==> config.mk <==
export PLATFORM = asap7
export DESIGN_NAME = hazard_ctrl_flat
export DESIGN_NICKNAME = d
export VERILOG_FILES = /design/src/rtl/hazard_ctrl_if.sv /design/src/rtl/hazard_ctrl.sv /design/src/flat_wrapper.sv
export SDC_FILE = /design/constraint.sdc
export NUM_CORES = 1
export LEC_CHECK = 0
export BUFFER_PORTS_ARGS = -buffer_cell BUFx3_ASAP7_75t_R
export CORE_MARGIN = 1
export CORE_UTILIZATION = 50
export CORNER = BC
export CTS_CLUSTER_DIAMETER = 10
export DETAILED_ROUTE_END_ITERATION = 16
export PLACE_DENSITY = 0.73
export SYNTH_ARGS = -nofsm -noshare
export SYNTH_HDL_FRONTEND = slang
export SYNTH_SLANG_ARGS = --single-unit
==> constraint.sdc <==
# times in ps, capacitances in fF
create_clock -name clk -period 510 [get_ports clk]
set_input_delay 102 -clock clk [delete_from_list [all_inputs] [get_ports clk]]
set_output_delay 102 -clock clk [all_outputs]
set_load 5 [all_outputs]
==> src/rtl/hazard_ctrl_if.sv <==
// rtl/hazard_ctrl_if.sv - pipeline-side signal bundle for hazard_ctrl; HAZ_PERF_EN adds counter outputs
interface hazard_ctrl_if;
  logic [4:0]  id_rs;
  logic [4:0]  id_rt;
  logic [4:0]  id_ex_rs;
  logic [4:0]  id_ex_rt;
  logic        id_ex_memread;
  logic        ex_mem_regwrite;
  logic [4:0]  ex_mem_rd;
  logic        mem_wb_regwrite;
  logic [4:0]  mem_wb_rd;
  logic        ex_mem_memacc;
  logic        dmem_ready;
  logic        branch_taken;
  logic        pc_write;
  logic        if_id_write;
  logic        id_ex_bubble;
  logic        flush_if_id;
  logic        flush_id_ex;
  logic        flush_ex_mem;
  logic        pipe_hold;
  logic [1:0]  fwd_a;
  logic [1:0]  fwd_b;
  logic        mem_err;
`ifdef HAZ_PERF_EN
  logic [31:0] stall_cycles;
  logic [31:0] flush_count;
`endif

  modport slave (
    input  id_rs, id_rt, id_ex_rs, id_ex_rt, id_ex_memread,
    input  ex_mem_regwrite, ex_mem_rd, mem_wb_regwrite, mem_wb_rd,
    input  ex_mem_memacc, dmem_ready, branch_taken,
    output pc_write, if_id_write, id_ex_bubble,
    output flush_if_id, flush_id_ex, flush_ex_mem, pipe_hold,
    output fwd_a, fwd_b, mem_err
`ifdef HAZ_PERF_EN
    , output stall_cycles, flush_count
`endif
  );

  modport master (
    output id_rs, id_rt, id_ex_rs, id_ex_rt, id_ex_memread,
    output ex_mem_regwrite, ex_mem_rd, mem_wb_regwrite, mem_wb_rd,
    output ex_mem_memacc, dmem_ready, branch_taken,
    input  pc_write, if_id_write, id_ex_bubble,
    input  flush_if_id, flush_id_ex, flush_ex_mem, pipe_hold,
    input  fwd_a, fwd_b, mem_err
`ifdef HAZ_PERF_EN
    , input stall_cycles, flush_count
`endif
  );
endinterface

==> src/rtl/hazard_ctrl.sv <==
// rtl/hazard_ctrl.sv - forwarding, load-use stall, branch flush and memory-wait control; HAZ_PERF_EN adds perf counters
module hazard_ctrl #(
  parameter int LOAD_STALL_CYCLES = 1,
  parameter int MEM_TIMEOUT       = 255
) (
  input  logic          clk,
  input  logic          rst,
  hazard_ctrl_if.slave  hz
);

  typedef enum logic [1:0] {RUN, LDSTALL, MEMWAIT} state_t;

  localparam logic [2:0]  STALL_INIT = 3'(LOAD_STALL_CYCLES - 1);
  localparam logic [15:0] TIMEOUT    = 16'(MEM_TIMEOUT);

  state_t      state_q, state_d;
  logic [2:0]  stall_q, stall_d;
  logic [15:0] wait_q, wait_d;
  logic        err_q, err_set;

  logic        load_use, mem_wait;
  logic        do_run, do_ld;
  logic        pc_write, if_id_write, bubble, flush, hold;
  logic        pc_write_o, flush_o;

  // Operand source select: a younger producer (EX/MEM) shadows an older one (MEM/WB).
  function automatic logic [1:0] fwd_sel(input logic [4:0] src,
                                         input logic ex_we, input logic [4:0] ex_rd,
                                         input logic wb_we, input logic [4:0] wb_rd);
    if (ex_we && ex_rd != 5'd0 && ex_rd == src)      return 2'b10;
    else if (wb_we && wb_rd != 5'd0 && wb_rd == src) return 2'b01;
    else                                             return 2'b00;
  endfunction

  assign hz.fwd_a = fwd_sel(hz.id_ex_rs, hz.ex_mem_regwrite, hz.ex_mem_rd,
                            hz.mem_wb_regwrite, hz.mem_wb_rd);
  assign hz.fwd_b = fwd_sel(hz.id_ex_rt, hz.ex_mem_regwrite, hz.ex_mem_rd,
                            hz.mem_wb_regwrite, hz.mem_wb_rd);

  assign load_use = hz.id_ex_memread && (hz.id_ex_rt != 5'd0) &&
                    ((hz.id_ex_rt == hz.id_rs) || (hz.id_ex_rt == hz.id_rt));
  assign mem_wait = hz.ex_mem_memacc && !hz.dmem_ready;

  // Next-state and control outputs; a ready MEMWAIT reuses the RUN or LDSTALL decision.
  always_comb begin
    pc_write    = 1'b1;
    if_id_write = 1'b1;
    bubble      = 1'b0;
    flush       = 1'b0;
    hold        = 1'b0;
    state_d     = state_q;
    stall_d     = stall_q;
    wait_d      = wait_q;
    err_set     = 1'b0;
    do_run      = 1'b0;
    do_ld       = 1'b0;

    unique case (state_q)
      RUN:     do_run = 1'b1;
      LDSTALL: do_ld  = 1'b1;
      MEMWAIT: begin
        if (!hz.dmem_ready) begin
          hold        = 1'b1;
          pc_write    = 1'b0;
          if_id_write = 1'b0;
          if (wait_q != 16'hFFFF) wait_d = wait_q + 16'd1;
          if (wait_d == TIMEOUT) err_set = 1'b1;
        end else if (stall_q != 3'd0) begin
          do_ld = 1'b1;
        end else begin
          do_run = 1'b1;
        end
      end
      default: state_d = RUN;
    endcase

    if ((do_run || do_ld) && mem_wait) begin
      // Remaining stall count is left untouched so LDSTALL resumes afterwards.
      hold        = 1'b1;
      pc_write    = 1'b0;
      if_id_write = 1'b0;
      wait_d      = 16'd0;
      state_d     = MEMWAIT;
    end else if (do_run) begin
      if (hz.branch_taken) begin
        flush   = 1'b1;
        state_d = RUN;
      end else if (load_use) begin
        pc_write    = 1'b0;
        if_id_write = 1'b0;
        bubble      = 1'b1;
        stall_d     = STALL_INIT;
        state_d     = (STALL_INIT != 3'd0) ? LDSTALL : RUN;
      end else begin
        state_d = RUN;
      end
    end else if (do_ld) begin
      pc_write    = 1'b0;
      if_id_write = 1'b0;
      bubble      = 1'b1;
      if (stall_q != 3'd0) stall_d = stall_q - 3'd1;
      state_d     = (stall_q <= 3'd1) ? RUN : LDSTALL;
    end
  end

  assign pc_write_o       = rst ? 1'b1 : pc_write;
  assign flush_o          = rst ? 1'b0 : flush;
  assign hz.pc_write      = pc_write_o;
  assign hz.if_id_write   = rst ? 1'b1 : if_id_write;
  assign hz.id_ex_bubble  = rst ? 1'b0 : bubble;
  assign hz.flush_if_id   = flush_o;
  assign hz.flush_id_ex   = flush_o;
  assign hz.flush_ex_mem  = flush_o;
  assign hz.pipe_hold     = rst ? 1'b0 : hold;
  assign hz.mem_err       = err_q & ~rst;

  // State, stall/wait counters and the sticky timeout flag.
  always_ff @(posedge clk) begin
    if (rst) begin
      state_q <= RUN;
      stall_q <= 3'd0;
      wait_q  <= 16'd0;
      err_q   <= 1'b0;
    end else begin
      state_q <= state_d;
      stall_q <= stall_d;
      wait_q  <= wait_d;
      if (err_set) err_q <= 1'b1;
    end
  end

`ifdef HAZ_PERF_EN
  logic [31:0] stall_cnt, flush_cnt;

  // Free-running event counters; wrap naturally at 2^32.
  always_ff @(posedge clk) begin
    if (rst) begin
      stall_cnt <= 32'd0;
      flush_cnt <= 32'd0;
    end else begin
      if (!pc_write_o) stall_cnt <= stall_cnt + 32'd1;
      if (flush_o)     flush_cnt <= flush_cnt + 32'd1;
    end
  end

  assign hz.stall_cycles = stall_cnt;
  assign hz.flush_count  = flush_cnt;
`endif

endmodule

==> src/flat_wrapper.sv <==
// flat-port wrapper written by rule: the top's interface ports become plain ports
module hazard_ctrl_flat 
#(
  parameter int LOAD_STALL_CYCLES = 1,
  parameter int MEM_TIMEOUT       = 255
)
  (clk, rst, hz_id_rs, hz_id_rt, hz_id_ex_rs, hz_id_ex_rt, hz_id_ex_memread, hz_ex_mem_regwrite, hz_ex_mem_rd, hz_mem_wb_regwrite, hz_mem_wb_rd, hz_ex_mem_memacc, hz_dmem_ready, hz_branch_taken, hz_pc_write, hz_if_id_write, hz_id_ex_bubble, hz_flush_if_id, hz_flush_id_ex, hz_flush_ex_mem, hz_pipe_hold, hz_fwd_a, hz_fwd_b, hz_mem_err);
  hazard_ctrl_if hz_i ();
  input  logic clk;
  input  logic rst;
  input wire logic [$bits(hz_i.id_rs)-1:0] hz_id_rs;
  input wire logic [$bits(hz_i.id_rt)-1:0] hz_id_rt;
  input wire logic [$bits(hz_i.id_ex_rs)-1:0] hz_id_ex_rs;
  input wire logic [$bits(hz_i.id_ex_rt)-1:0] hz_id_ex_rt;
  input wire logic [$bits(hz_i.id_ex_memread)-1:0] hz_id_ex_memread;
  input wire logic [$bits(hz_i.ex_mem_regwrite)-1:0] hz_ex_mem_regwrite;
  input wire logic [$bits(hz_i.ex_mem_rd)-1:0] hz_ex_mem_rd;
  input wire logic [$bits(hz_i.mem_wb_regwrite)-1:0] hz_mem_wb_regwrite;
  input wire logic [$bits(hz_i.mem_wb_rd)-1:0] hz_mem_wb_rd;
  input wire logic [$bits(hz_i.ex_mem_memacc)-1:0] hz_ex_mem_memacc;
  input wire logic [$bits(hz_i.dmem_ready)-1:0] hz_dmem_ready;
  input wire logic [$bits(hz_i.branch_taken)-1:0] hz_branch_taken;
  output wire logic [$bits(hz_i.pc_write)-1:0] hz_pc_write;
  output wire logic [$bits(hz_i.if_id_write)-1:0] hz_if_id_write;
  output wire logic [$bits(hz_i.id_ex_bubble)-1:0] hz_id_ex_bubble;
  output wire logic [$bits(hz_i.flush_if_id)-1:0] hz_flush_if_id;
  output wire logic [$bits(hz_i.flush_id_ex)-1:0] hz_flush_id_ex;
  output wire logic [$bits(hz_i.flush_ex_mem)-1:0] hz_flush_ex_mem;
  output wire logic [$bits(hz_i.pipe_hold)-1:0] hz_pipe_hold;
  output wire logic [$bits(hz_i.fwd_a)-1:0] hz_fwd_a;
  output wire logic [$bits(hz_i.fwd_b)-1:0] hz_fwd_b;
  output wire logic [$bits(hz_i.mem_err)-1:0] hz_mem_err;
  assign hz_i.id_rs = hz_id_rs;
  assign hz_i.id_rt = hz_id_rt;
  assign hz_i.id_ex_rs = hz_id_ex_rs;
  assign hz_i.id_ex_rt = hz_id_ex_rt;
  assign hz_i.id_ex_memread = hz_id_ex_memread;
  assign hz_i.ex_mem_regwrite = hz_ex_mem_regwrite;
  assign hz_i.ex_mem_rd = hz_ex_mem_rd;
  assign hz_i.mem_wb_regwrite = hz_mem_wb_regwrite;
  assign hz_i.mem_wb_rd = hz_mem_wb_rd;
  assign hz_i.ex_mem_memacc = hz_ex_mem_memacc;
  assign hz_i.dmem_ready = hz_dmem_ready;
  assign hz_i.branch_taken = hz_branch_taken;
  assign hz_pc_write = hz_i.pc_write;
  assign hz_if_id_write = hz_i.if_id_write;
  assign hz_id_ex_bubble = hz_i.id_ex_bubble;
  assign hz_flush_if_id = hz_i.flush_if_id;
  assign hz_flush_id_ex = hz_i.flush_id_ex;
  assign hz_flush_ex_mem = hz_i.flush_ex_mem;
  assign hz_pipe_hold = hz_i.pipe_hold;
  assign hz_fwd_a = hz_i.fwd_a;
  assign hz_fwd_b = hz_i.fwd_b;
  assign hz_mem_err = hz_i.mem_err;
  hazard_ctrl #(.LOAD_STALL_CYCLES(LOAD_STALL_CYCLES), .MEM_TIMEOUT(MEM_TIMEOUT)) u_core (.clk(clk), .rst(rst), .hz(hz_i));
endmodule
* Word-level counts from Yosys, hierarchy flattened *
Cells that the tools add are included.

storage, ports and cells
  register bits after elaboration = 22
  bits in latches = 0
  bits in writable memories = 0
  bits in read-only memories = 0
  input port bits = 38
  output and inout port bits = 12
  logic and storage cells = 99
  memories kept = 0

cells by class
  add/sub/neg operators = 2
  multiply operators = 0
  divide/modulo/power cells = 0
  $lt $le $gt $ge = 1
  eq/ne operators = 14
  shifts and indexed selects = 0
  muxes and demuxes = 48
  bitwise gates (word level) = 4
  reduce and logical (&&, ||, !) cells = 25

operators by type and width
  cell                                                 count
  2-to-1 mux 16 bit                                    3
  2-to-1 mux 1 bit                                     32
  == test 5 bit                                        6
  adder 16 x 1 -> 16 bit, second input constant        1
  == test 16 x 8 -> 1 bit, second input constant       1
  != test 16 bit, second input constant                1
  2-to-1 mux 3 bit                                     5
  nonzero test 5 bit                                   3
  2-to-1 mux 2 bit                                     6
  logical AND 1 bit                                    10
  OR reduction 3 bit                                   2
  AND reduction 5 bit                                  1
  != test 2 x 1 -> 1 bit, second input constant        2
  != test 4 x 1 -> 1 bit, second input constant        1
  one-hot mux 1 bit (2 select lines)                   2
  nonzero test 2 bit                                   2
  <= comparator 3 x 1 -> 1 bit, second input constant  1
  NOT 1 bit                                            3
  nonzero test 3 bit                                   1
  subtractor 3 x 1 -> 3 bit, second input constant     1
  == test 2 x 1 -> 1 bit, second input constant        1
  == test 2 bit, second input constant                 1
  zero test 2 bit                                      1
  logical OR 1 bit                                     2
  5 further kinds                                      5

* Longest topological paths before layout *
Gate-level depths: netlist (run 1).

  depth in word-level cells = 8
  mapped depth = 7
  gate-level depth less buffers = 5

* Worst setup path after synthesis (run 1) *
No wires, ideal clock.

  kind = in2out
  from = input rst
  to = output hz_flush_id_ex
  arrival time = 245.8 ps
  data required time = 408.0 ps
  slack = 162.2 ps
  stages on the path = 6
  path buffers = 3
  cell sequence = BUFx2 INVx1 AND2x2 BUFx2 AND3x1 BUFx2

on the way
  longest elaborated chain between the ends = 1

RTL lines
  item              line                text
  start, declared   flat_wrapper.sv:10  input logic rst;
  2-to-1 mux 1 bit  hazard_ctrl.sv:107  assign flush_o = rst ? 1'b0 : flush;
  end, declared     flat_wrapper.sv:27  output wire logic [$bits(hz_i.flush_id_ex)-1:0] hz_flush_id_ex;

No other way between the ends.

* Worst setup path in the final report (run 1) *
  from = input hz_id_ex_rt[4]
  to = output hz_if_id_write

on the way
  longest elaborated chain between the ends = 8
  elaborated cells on any way between the ends = 11
  those cells by class = eq/ne: 2; mux: 5; reduce/logical: 4

RTL lines
  item                                                          line                                  text
  start, declared                                               flat_wrapper.sv:14                    input wire logic [$bits(hz_i.id_ex_rt)-1:0] hz_id_ex_rt;
  == test 5 bit / nonzero test 5 bit (equally long branches)    hazard_ctrl.sv:41, hazard_ctrl.sv:40
  logical OR 1 bit / logical AND 1 bit (equally long branches)  hazard_ctrl.sv:41, hazard_ctrl.sv:40
  logical AND 1 bit *                                           hazard_ctrl.sv:40                     assign load_use = hz.id_ex_memread && (hz.id_ex_rt != 5'd0) &&
  2-to-1 mux 1 bit *                                            hazard_ctrl.sv:88                     end else if (load_use) begin
  2-to-1 mux 1 bit *                                            hazard_ctrl.sv:85                     if (hz.branch_taken) begin
  2-to-1 mux 1 bit *                                            hazard_ctrl.sv:84                     end else if (do_run) begin
  2-to-1 mux 1 bit *                                            hazard_ctrl.sv:77                     if ((do_run || do_ld) && mem_wait) begin
  2-to-1 mux 1 bit *                                            hazard_ctrl.sv:109                    assign hz.if_id_write = rst ? 1'b1 : if_id_write;
  end, declared                                                 flat_wrapper.sv:24                    output wire logic [$bits(hz_i.if_id_write)-1:0] hz_if_id_write;

Every way passes the cells marked *; elsewhere a longest branch is shown, timed or not.

==> results of run 1 <==
## cell families (layout without fill, tap and decap cells)
group,after synthesis,in the layout,share of synthesized area [%]
and+or+nand+nor,78,78,28.4
DFF,22,22,24.0
AOI/OAI and AO/OA,45,45,19.2
xor gates and xnor gates,35,35,21.0
buffers and inverters,35,75,7.51
## routing by layer
metal | vias up | share of wire, % | track usage, %
M1 | 836 | - | -
M2 | 1085 | 39 | 15.7
M3 | 103 | 44 | 13.5
M4 | 38 | 7.9 | 2.25
M5 | 0 | 8.3 | 4.16
M6 | 0 | 0 | 0
M7 | - | 0 | 0
## path summary, 6_finish.rpt
check                    from                to
max            hz_id_ex_rt[4]    hz_if_id_write
min          u_core.wait_q[6]  u_core.wait_q[6]
max reg2reg  u_core.wait_q[0]  u_core.wait_q[4]
min reg2reg  u_core.wait_q[6]  u_core.wait_q[6]
## power by group
group          internal [mW]  total (mW)  switching (mW)
clock network        0.00919      0.0306          0.0214
logic                 0.0253      0.0416          0.0163
registers             0.0653      0.0662        0.000960
total                 0.0997       0.138          0.0387
## final cells by class
cell class	count	area, µm²	area share [%]
multi-input cells	158	18.4	57.7
clock inverters	1	0.0729	0.229
clock buffers	3	0.219	0.687
well taps	52	1.52	4.76
repair buffers	49	4.29	13.5
inverters	22	0.962	3.02
flip-flops and latches	22	6.42	20.2
## registers in the layout, indices dropped and copies added, names as in the netlist
register and flops:
u_core.err_q 1, u_core.wait_q 16, u_core.stall_q 3, u_core.state_q 2
## cell usage after synthesis
master,n
OA211x2,9
DFFHQNx1,22
BUFx3,2
BUFx6f,1
OR4x1,13
NAND2x1,12
XNOR2x2,33
AND4x1,9
AND3x2,1
AOI211x1,1
NAND2x2,1
AND5x1,6
OR3x1,6
XNOR2x1,1
AOI21x1,5
OR5x1,2
AO32x1,1
INVx1,22
NAND3x1,1
BUFx2,10
XOR2x2,1
AND2x2,4
AO21x1,7
AND3x1,11
OA21x2,11
OA31x2,1
NOR2x1,5
AOI221x1,1
NOR3x1,1
OAI21x1,9
OR2x2,6
==> results_dict.tcl, run 1 <==
set metrics [dict create \
    ys_seq_area_share_pct 24.0 \
    finalPower_mw 0.138 \
    cp.depth 7 \
    htreeDepth 1 \
    fin_crit_ps 338 \
    drc_errors 0 \
    p_per_area_nw_per_um2 4350 \
    instances_no_fill 307 \
    p_leak_nw 21.8 \
    cts_sinks 22 \
    drt-initial-drc-count 62 \
    cpMaxStageDelayCell "OR5x1" \
    fin_nets 294 \
    wl_um 496 \
    setup_viol_count_final 0 \
    die_width_um 9.32 \
    worst-path-buf-inv 2 \
    num_rows 26 \
    syn_inst 215 \
    final_area_um2 31.8 \
    dp_hpwl_um 405 \
    die_h_um 9.32 \
    insertion_delay_ps 37 \
    grt_pass1_vias 1942 \
    hold_viol 0 \
    yosys.area.top_type "DFFHQNx1" \
    grt_util_all_layers_pct 7.24 \
    vias 2062 \
    numPortBuffers 49 \
    wl_m4_um 39 \
    drive_gt1_share_pct 47.1 \
    worst_ep_arrival_time_ps 236 \
    yosysWarningCount 1 \
    finalCritPeriodShare_pct 66.4 \
    grt_overflow 0 \
    fillers 289 \
    holdPathStages 1 \
    clock-root-buffer "BUFx2" \
    start_util_pct 52.3 \
    crit_type "input pin to output port" \
    synth_nets 253 \
    hp-class "register to register" \
    cts_buffer_depth 2 \
    dr.pass1.iters 3 \
    cp_cell_sequence "BUFx3 > OR5x1 > AND3x1 > OA211x2 > OA21x2 > NOR2x1 > BUFx3" \
    layout_common_cells "BUFx3 (49), XNOR2x2 (33), INVx1 (22), DFFHQNx1 (22), OR4x1 (13)" \
    coreArea_um2 51.2 \
    wl_m2_um 194 \
    cts_inserted_buffers 3 \
    postLayoutCoreUtil_pct 62.2 \
    dp_cells 303 \
    yosys-top-cells-area "DFFHQNx1 (24%), XNOR2x2 (20%), OR4x1 (5.0%)" \
    cts_setup_buffers 0 \
    die-area_um2 86.8 \
    r2r_cells 5 \
    timing.critical_path.mode_cell "BUFx3" \
    worst_setup_path_end_kind "output port" \
    tns_ps 0 \
    avgRoutedWirePerCell_um 1.62 \
    ir_drop_mv 1.20 \
    start_kind "input pin" \
    ys_ff_latch 22 \
    vias_per_cell 6.72 \
    slew_headroom_pct 72.3 \
    fin_skew_ps 3.91 \
    holdWs_ps 42.5 \
    clkSlewWorstSetupHoldPaths_ps 28 \
    place_area_um2 31.5 \
    cts_tree "done" \
    finalMaxSlewViolations 0 \
    yosys.area.top_type_share_pct 24.0 \
    max_slew.worst_pin.slew_ps 88.7 \
    path_max_fanout 5 \
    fmax_ghz 2.95 \
    globalplace.congestion 0.546 \
    avgSynthCellArea_um2 0.125 \
    setup_slack_ps 172 \
    ios 50 \
    rsz0062_at_grt "false" \
    final_antenna_net_count 0 \
    yosysUniqueCellTypes 31 \
    area_growth_pct 18.8 \
    max_stage_delay_ps 33 \
    grt_pass1_wl_um 825 \
    status "finished clean" \
    hold_buffers 0 \
    syn_area_um2 26.8 \
    drv_cap 0 \
    mostFrequentLayoutCell "BUFx3" \
    path_delay_family "simple AND/OR/NAND/NOR gates" \
    wl_m3_um 220 \
    worstPathRequired_ps 408 \
    preCtsSetupSlack_ps 171 \
    ctsResizeCount 0 \
    grt_start_max_net_pins 20 \
    n_antenna_cell 0 \
    r2r_slack_ps 264 \
]
Note: power is estimated with default switching activity, not from simulation.
==> run 2, diff against run 1 <==
PLACE_DENSITY = 0.76   (was 0.73)
clock period = 290 ps   (was 510 ps; I/O delays follow)
==> run 2 against run 1 <==
Net effect: critical path depth decreased by 1; flip-flop and latch count unchanged; via count decreased by 1.0%; largest power group unchanged; design area increased by 0.82%; first-iteration DRC count decreased by 61%; total power increased by 77%; clock skew increased by 0.24 ps; combinational power increased by 78%; critical path type is now register to output port; routed wire length decreased by 0.81%; global-route usage increased by 0.10 points; utilization increased by 0.51 points; clock power increased by 78%.
==> results_dict.tcl, run 2 (synthesis gave the netlist of run 1 again) <==
set metrics [dict create \
    drc_errors 0 \
    slew_headroom_pct 79.6 \
    cpMaxStageDelayCell "DFFHQNx1" \
    vias_per_cell 6.58 \
    rsz0062_at_grt "false" \
    holdCritStartpoint "rst" \
    grt_overflow 0 \
    insertion_delay_ps 37 \
    grt_util_all_layers_pct 7.34 \
    worstPathRequired_ps 232 \
    setup_slack_ps 18.4 \
    biggestRegsByFlops "u_core.wait_q: 16 flops, u_core.stall_q: 3 flops, u_core.state_q: 2 flops" \
    drv_cap 0 \
    coreArea_um2 51.2 \
    drive_gt1_share_pct 47.7 \
    numPortBuffers 49 \
    wl_m3_um 222 \
    finalCritPeriodShare_pct 93.7 \
    grt_pass1_vias 1918 \
    finalMaxSlewViolations 0 \
    n_antenna_cell 0 \
    hold_viol 0 \
    worst_ep_arrival_time_ps 214 \
    die-area_um2 86.8 \
    die_width_um 9.32 \
    final_area_um2 32.1 \
    holdPathStages 2 \
    globalplace.congestion 0.554 \
    cts_setup_buffers 0 \
    path_max_fanout 6 \
    vias 2041 \
    fin_crit_ps 272 \
    min_to "u_core.state_q[1]" \
    clock-root-buffer "BUFx2" \
    fin_skew_ps 4.15 \
    largest_reg_flops 16 \
    cts_buffer_depth 2 \
    layout_common_cells "BUFx3 (52), XNOR2x2 (33), INVx1 (22), DFFHQNx1 (22), OR4x1 (13)" \
    cts_inserted_buffers 3 \
    fin_nets 297 \
    ctsResizeCount 0 \
    max_flop_register "u_core.wait_q" \
    crit_type "register to output port" \
    num_rows 26 \
    grt_pass1_wl_um 848 \
    grt_start_max_net_pins 18 \
    drt-initial-drc-count 24 \
    p_leak_nw 22.2 \
    start_util_pct 52.3 \
    status "finished clean" \
    ios 50 \
    dr.pass1.iters 3 \
    wl_m2_um 181 \
    mostFrequentLayoutCell "BUFx3" \
    htreeDepth 1 \
    r2r_end "u_core.wait_q[4]" \
    setup_viol_count_final 0 \
    fmax_ghz 3.68 \
    r2r-start "u_core.wait_q[7]" \
    clkSlewWorstSetupHoldPaths_ps 29 \
    avgRoutedWirePerCell_um 1.59 \
    die_h_um 9.32 \
    cts_tree "done" \
    area_growth_pct 19.8 \
    hp-class "input pin to register" \
    tns_ps 0 \
    cp_cell_sequence "NAND3x1 > AND4x1 > AO21x1 > OA21x2 > NOR2x1 > BUFx3" \
    final_antenna_net_count 0 \
    wl_um 492 \
    cts_sinks 22 \
    r2r_slack_ps 69 \
    ir_drop_mv 1.74 \
    dp_hpwl_um 405 \
    max_slew.worst_pin.slew_ps 65.2 \
    r2r_cells 5 \
    wl_m4_um 70 \
    hold_buffers 0 \
    place_area_um2 31.8 \
    max_stage_delay_ps 58 \
    preCtsSetupSlack_ps 40.0 \
    start_kind "register" \
    p_per_area_nw_per_um2 7630 \
    worst_setup_path_end_kind "output port" \
]
==> run 2: changes by cell type in the layout (fill, tap and decap cells not counted) <==
cell / before / now
BUFx3: 49 / 52
==> run 2: power breakdown <==
part	total, mW	leakage [nW]	switching, mW	internal (mW)
clock	0.0544	0.179	0.0382	0.0162
sequential	0.116	3.63	0.00170	0.115
combinational	0.0739	18.4	0.0287	0.0451
==> run 2: routing by layer <==
metal | vias up | track usage, % | share of wire (%)
M1 | 841 | - | -
M2 | 1061 | 15.9 | 37
M3 | 121 | 13.4 | 45
M4 | 18 | 4.55 | 14
M5 | 0 | 2.35 | 3.7
M6 | 0 | 0 | 0
M7 | - | 0 | 0
==> run 2: area by class of cell <==
cell class                 instances  area, µm²
fill                             280       19.1
multi-input combinational        158       18.4
sequential                        22       6.42
timing repair buffer              52       4.55
tap                               52       1.52
inverter                          22      0.962
clock buffer                       3      0.219
clock inverter                     1     0.0729
==> run 2: worst max-delay path by stage <==
stage,slack (ps),startpoint,endpoint
after detailed placement,40,hz_id_ex_rt[4],hz_if_id_write
after global placement,41,hz_id_ex_rt[4],hz_if_id_write
after floorplan,30,u_core.state_q[1],hz_flush_id_ex
after global routing,12,u_core.stall_q[1],hz_pc_write
after CTS,19,u_core.stall_q[1],hz_if_id_write
final,18,u_core.stall_q[1],hz_if_id_write
==> run 2: worst max-delay path: cells and delay by family, from the launching register on <==
family / cells / cell delay (ps)
flip-flops: 1 / 58
AND/OR/NAND/NOR: 3 / 59
AO/OA/AOI/OAI: 2 / 40
buffers and inverters: 1 / 19
==> run 2: metrics by stage <==
stage / hold slack [ps] / util, % / std cells / power (mW)
2_1_floorplan: 39.6 / - / 215 / 0.169
3_3_place_gp: 41.1 / 62.1 / 306 / 0.195
3_5_place_dp: 41.2 / 62.1 / 306 / 0.195
4_1_cts: 29.9 / 62.7 / 310 / 0.246
5_1_grt: 30.2 / 62.7 / 310 / 0.252
6_report: 30.5 / 62.7 / 310 / 0.245
==> run 3, diff against run 2 <==
CORE_UTILIZATION = 30   (was 50)
PLACE_DENSITY = 0.5   (was 0.76)
==> run 3 against run 2 <==
Net effect: design area is 1.2% higher; global-route usage down 2.3 points; sequential share of layout area down 0.24 points; clock power fell by 11%; register-to-register slack barely moved; worst setup slack worse by 0.21 ps; via count is 0.59% lower; flip-flop and latch count is the same; combinational power is essentially flat; routed wire length increased by 9.8%; sequential power about the same; fmax about the same.
==> results_dict.tcl, run 3 (synthesis gave the netlist of run 1 again) <==
set metrics [dict create \
    fin_nets 297 \
    clock-root-buffer "BUFx2" \
    worst_ep_arrival_time_ps 214 \
    wl_um 540 \
    rsz0062_at_grt "false" \
    status "finished clean" \
    cts_setup_buffers 0 \
    grt_util_all_layers_pct 5.04 \
    grt_overflow 0 \
    power_frac_comb_pct 31.0 \
    biggestRegsByFlops "u_core.wait_q: 16 flops, u_core.stall_q: 3 flops, u_core.state_q: 2 flops" \
    ctsResizeCount 0 \
    largest_reg_flops 16 \
    drive_gt1_share_pct 47.5 \
    numPortBuffers 49 \
    dr.pass1.iters 4 \
    hold_viol 0 \
    slew_headroom_pct 79.9 \
    grt_pass1_wl_um 886 \
    cts_buffer_depth 2 \
    finalPower_mw 0.239 \
    die-area_um2 131 \
    clkSlewWorstSetupHoldPaths_ps 26 \
    max_flop_register "u_core.wait_q" \
    num_rows 34 \
    grt_pass1_vias 1967 \
    drc_errors 0 \
    switching_share_pct 27.2 \
    p_per_area_nw_per_um2 7360 \
    finalCritPeriodShare_pct 93.7 \
    layout_common_cells "BUFx3 (52), XNOR2x2 (33), INVx1 (22), DFFHQNx1 (22), OR4x1 (13)" \
    p_sw_mw 0.0651 \
    worst_setup_path_end_kind "output port" \
    p_clk_share_pct 20.3 \
    max_slew.worst_pin.slew_ps 64.3 \
    fin_crit_ps 272 \
    coreArea_um2 86.3 \
    worst-path-buf-inv 1 \
    dp_hpwl_um 438 \
    die_width_um 11.4 \
    seq_power_share_pct 48.7 \
    ir_drop_mv 1.48 \
    insertion_delay_ps 36 \
    cpMaxStageDelayCell "DFFHQNx1" \
    finalMaxSlewViolations 0 \
    p_int_mw 0.174 \
    drt-initial-drc-count 33 \
    htreeDepth 1 \
    n_antenna_cell 0 \
    path_delay_family "simple AND/OR/NAND/NOR gates" \
    drv_cap 0 \
    globalplace.congestion 0.563 \
    worstPathRequired_ps 232 \
    ios 50 \
    crit_type "register to output port" \
    fillers 413 \
    path_max_fanout 6 \
    area_growth_pct 21.3 \
    cts_inserted_buffers 3 \
    fin_skew_ps 3.48 \
    start_util_pct 31.1 \
    grt_start_max_net_pins 17 \
    cts_tree "done" \
    start_kind "register" \
    max_stage_delay_ps 58 \
    mostFrequentLayoutCell "BUFx3" \
    cp_cell_sequence "NAND3x1 > AND4x1 > AO21x1 > OA21x2 > NOR2x1 > BUFx3" \
    fmax_ghz 3.68 \
    setup_viol_count_final 0 \
    avgRoutedWirePerCell_um 1.66 \
    cts_sinks 22 \
    die_h_um 11.4 \
    final_antenna_net_count 0 \
    hp-class "input pin to register" \
    hold_buffers 0 \
    vias 2029 \
    vias_per_cell 6.24 \
    p_leak_nw 22.1 \
    tns_ps 0 \
]
run 3: changes by cell type in the layout (fill, tap and decap cells not counted):
cell | before | now
INVx3 | 1 | 0
run 3: area by class of cell:
type | instances | area, µm² | share of cell area [%]
multi-input cells | 158 | 18.4 | 56.5
flip-flops and latches | 22 | 6.42 | 19.7
repair buffers | 52 | 4.55 | 14.0
well taps | 68 | 1.98 | 6.10
inverters | 22 | 0.962 | 2.96
clock buffers | 3 | 0.219 | 0.673
run 3: worst paths after layout:
path	start	endpoint	slack, ps	cells after the start
max	u_core.stall_q[1]	hz_if_id_write	18	6
max reg2reg	u_core.wait_q[0]	u_core.wait_q[4]	69	5
min	rst	u_core.state_q[1]	33	2
min reg2reg	u_core.wait_q[6]	u_core.wait_q[6]	43	1
run 3: routing by layer:
metal	vias up	wire [µm]	global-route usage (%)
M5	0	16	1.37
M7	-	0	0
M1	840	-	-
M2	1076	230	11.4
M3	96	227	8.81
M6	0	0	0
M4	17	66	3.25
run 3: power by group through the flow:
| stage | logic [mW] | registers, mW | clock network (mW) |
|---|---|---|---|
| after floorplan | 0.0483 | 0.121 | 0 |
| after global placement | 0.0746 | 0.121 | 0 |
| after detailed placement | 0.0745 | 0.121 | 0 |
| after CTS | 0.0746 | 0.116 | 0.0511 |
| after global routing | 0.0769 | 0.117 | 0.0535 |
| final | 0.0741 | 0.116 | 0.0486 |
run 3: per-stage QoR:
stage	hold WS [ps]	utilization, %	std cells	setup slack, ps	instance area [µm²]
4_1_cts	31.7	37.7	325	18.5	32.5
3_3_place_gp	42.4	37.4	322	39.2	32.3
2_1_floorplan	39.6	-	215	30.1	26.8
6_report	32.8	37.7	325	18.2	32.5
5_1_grt	31.4	37.7	325	10.3	32.5
3_5_place_dp	42.3	37.4	322	39.2	32.3
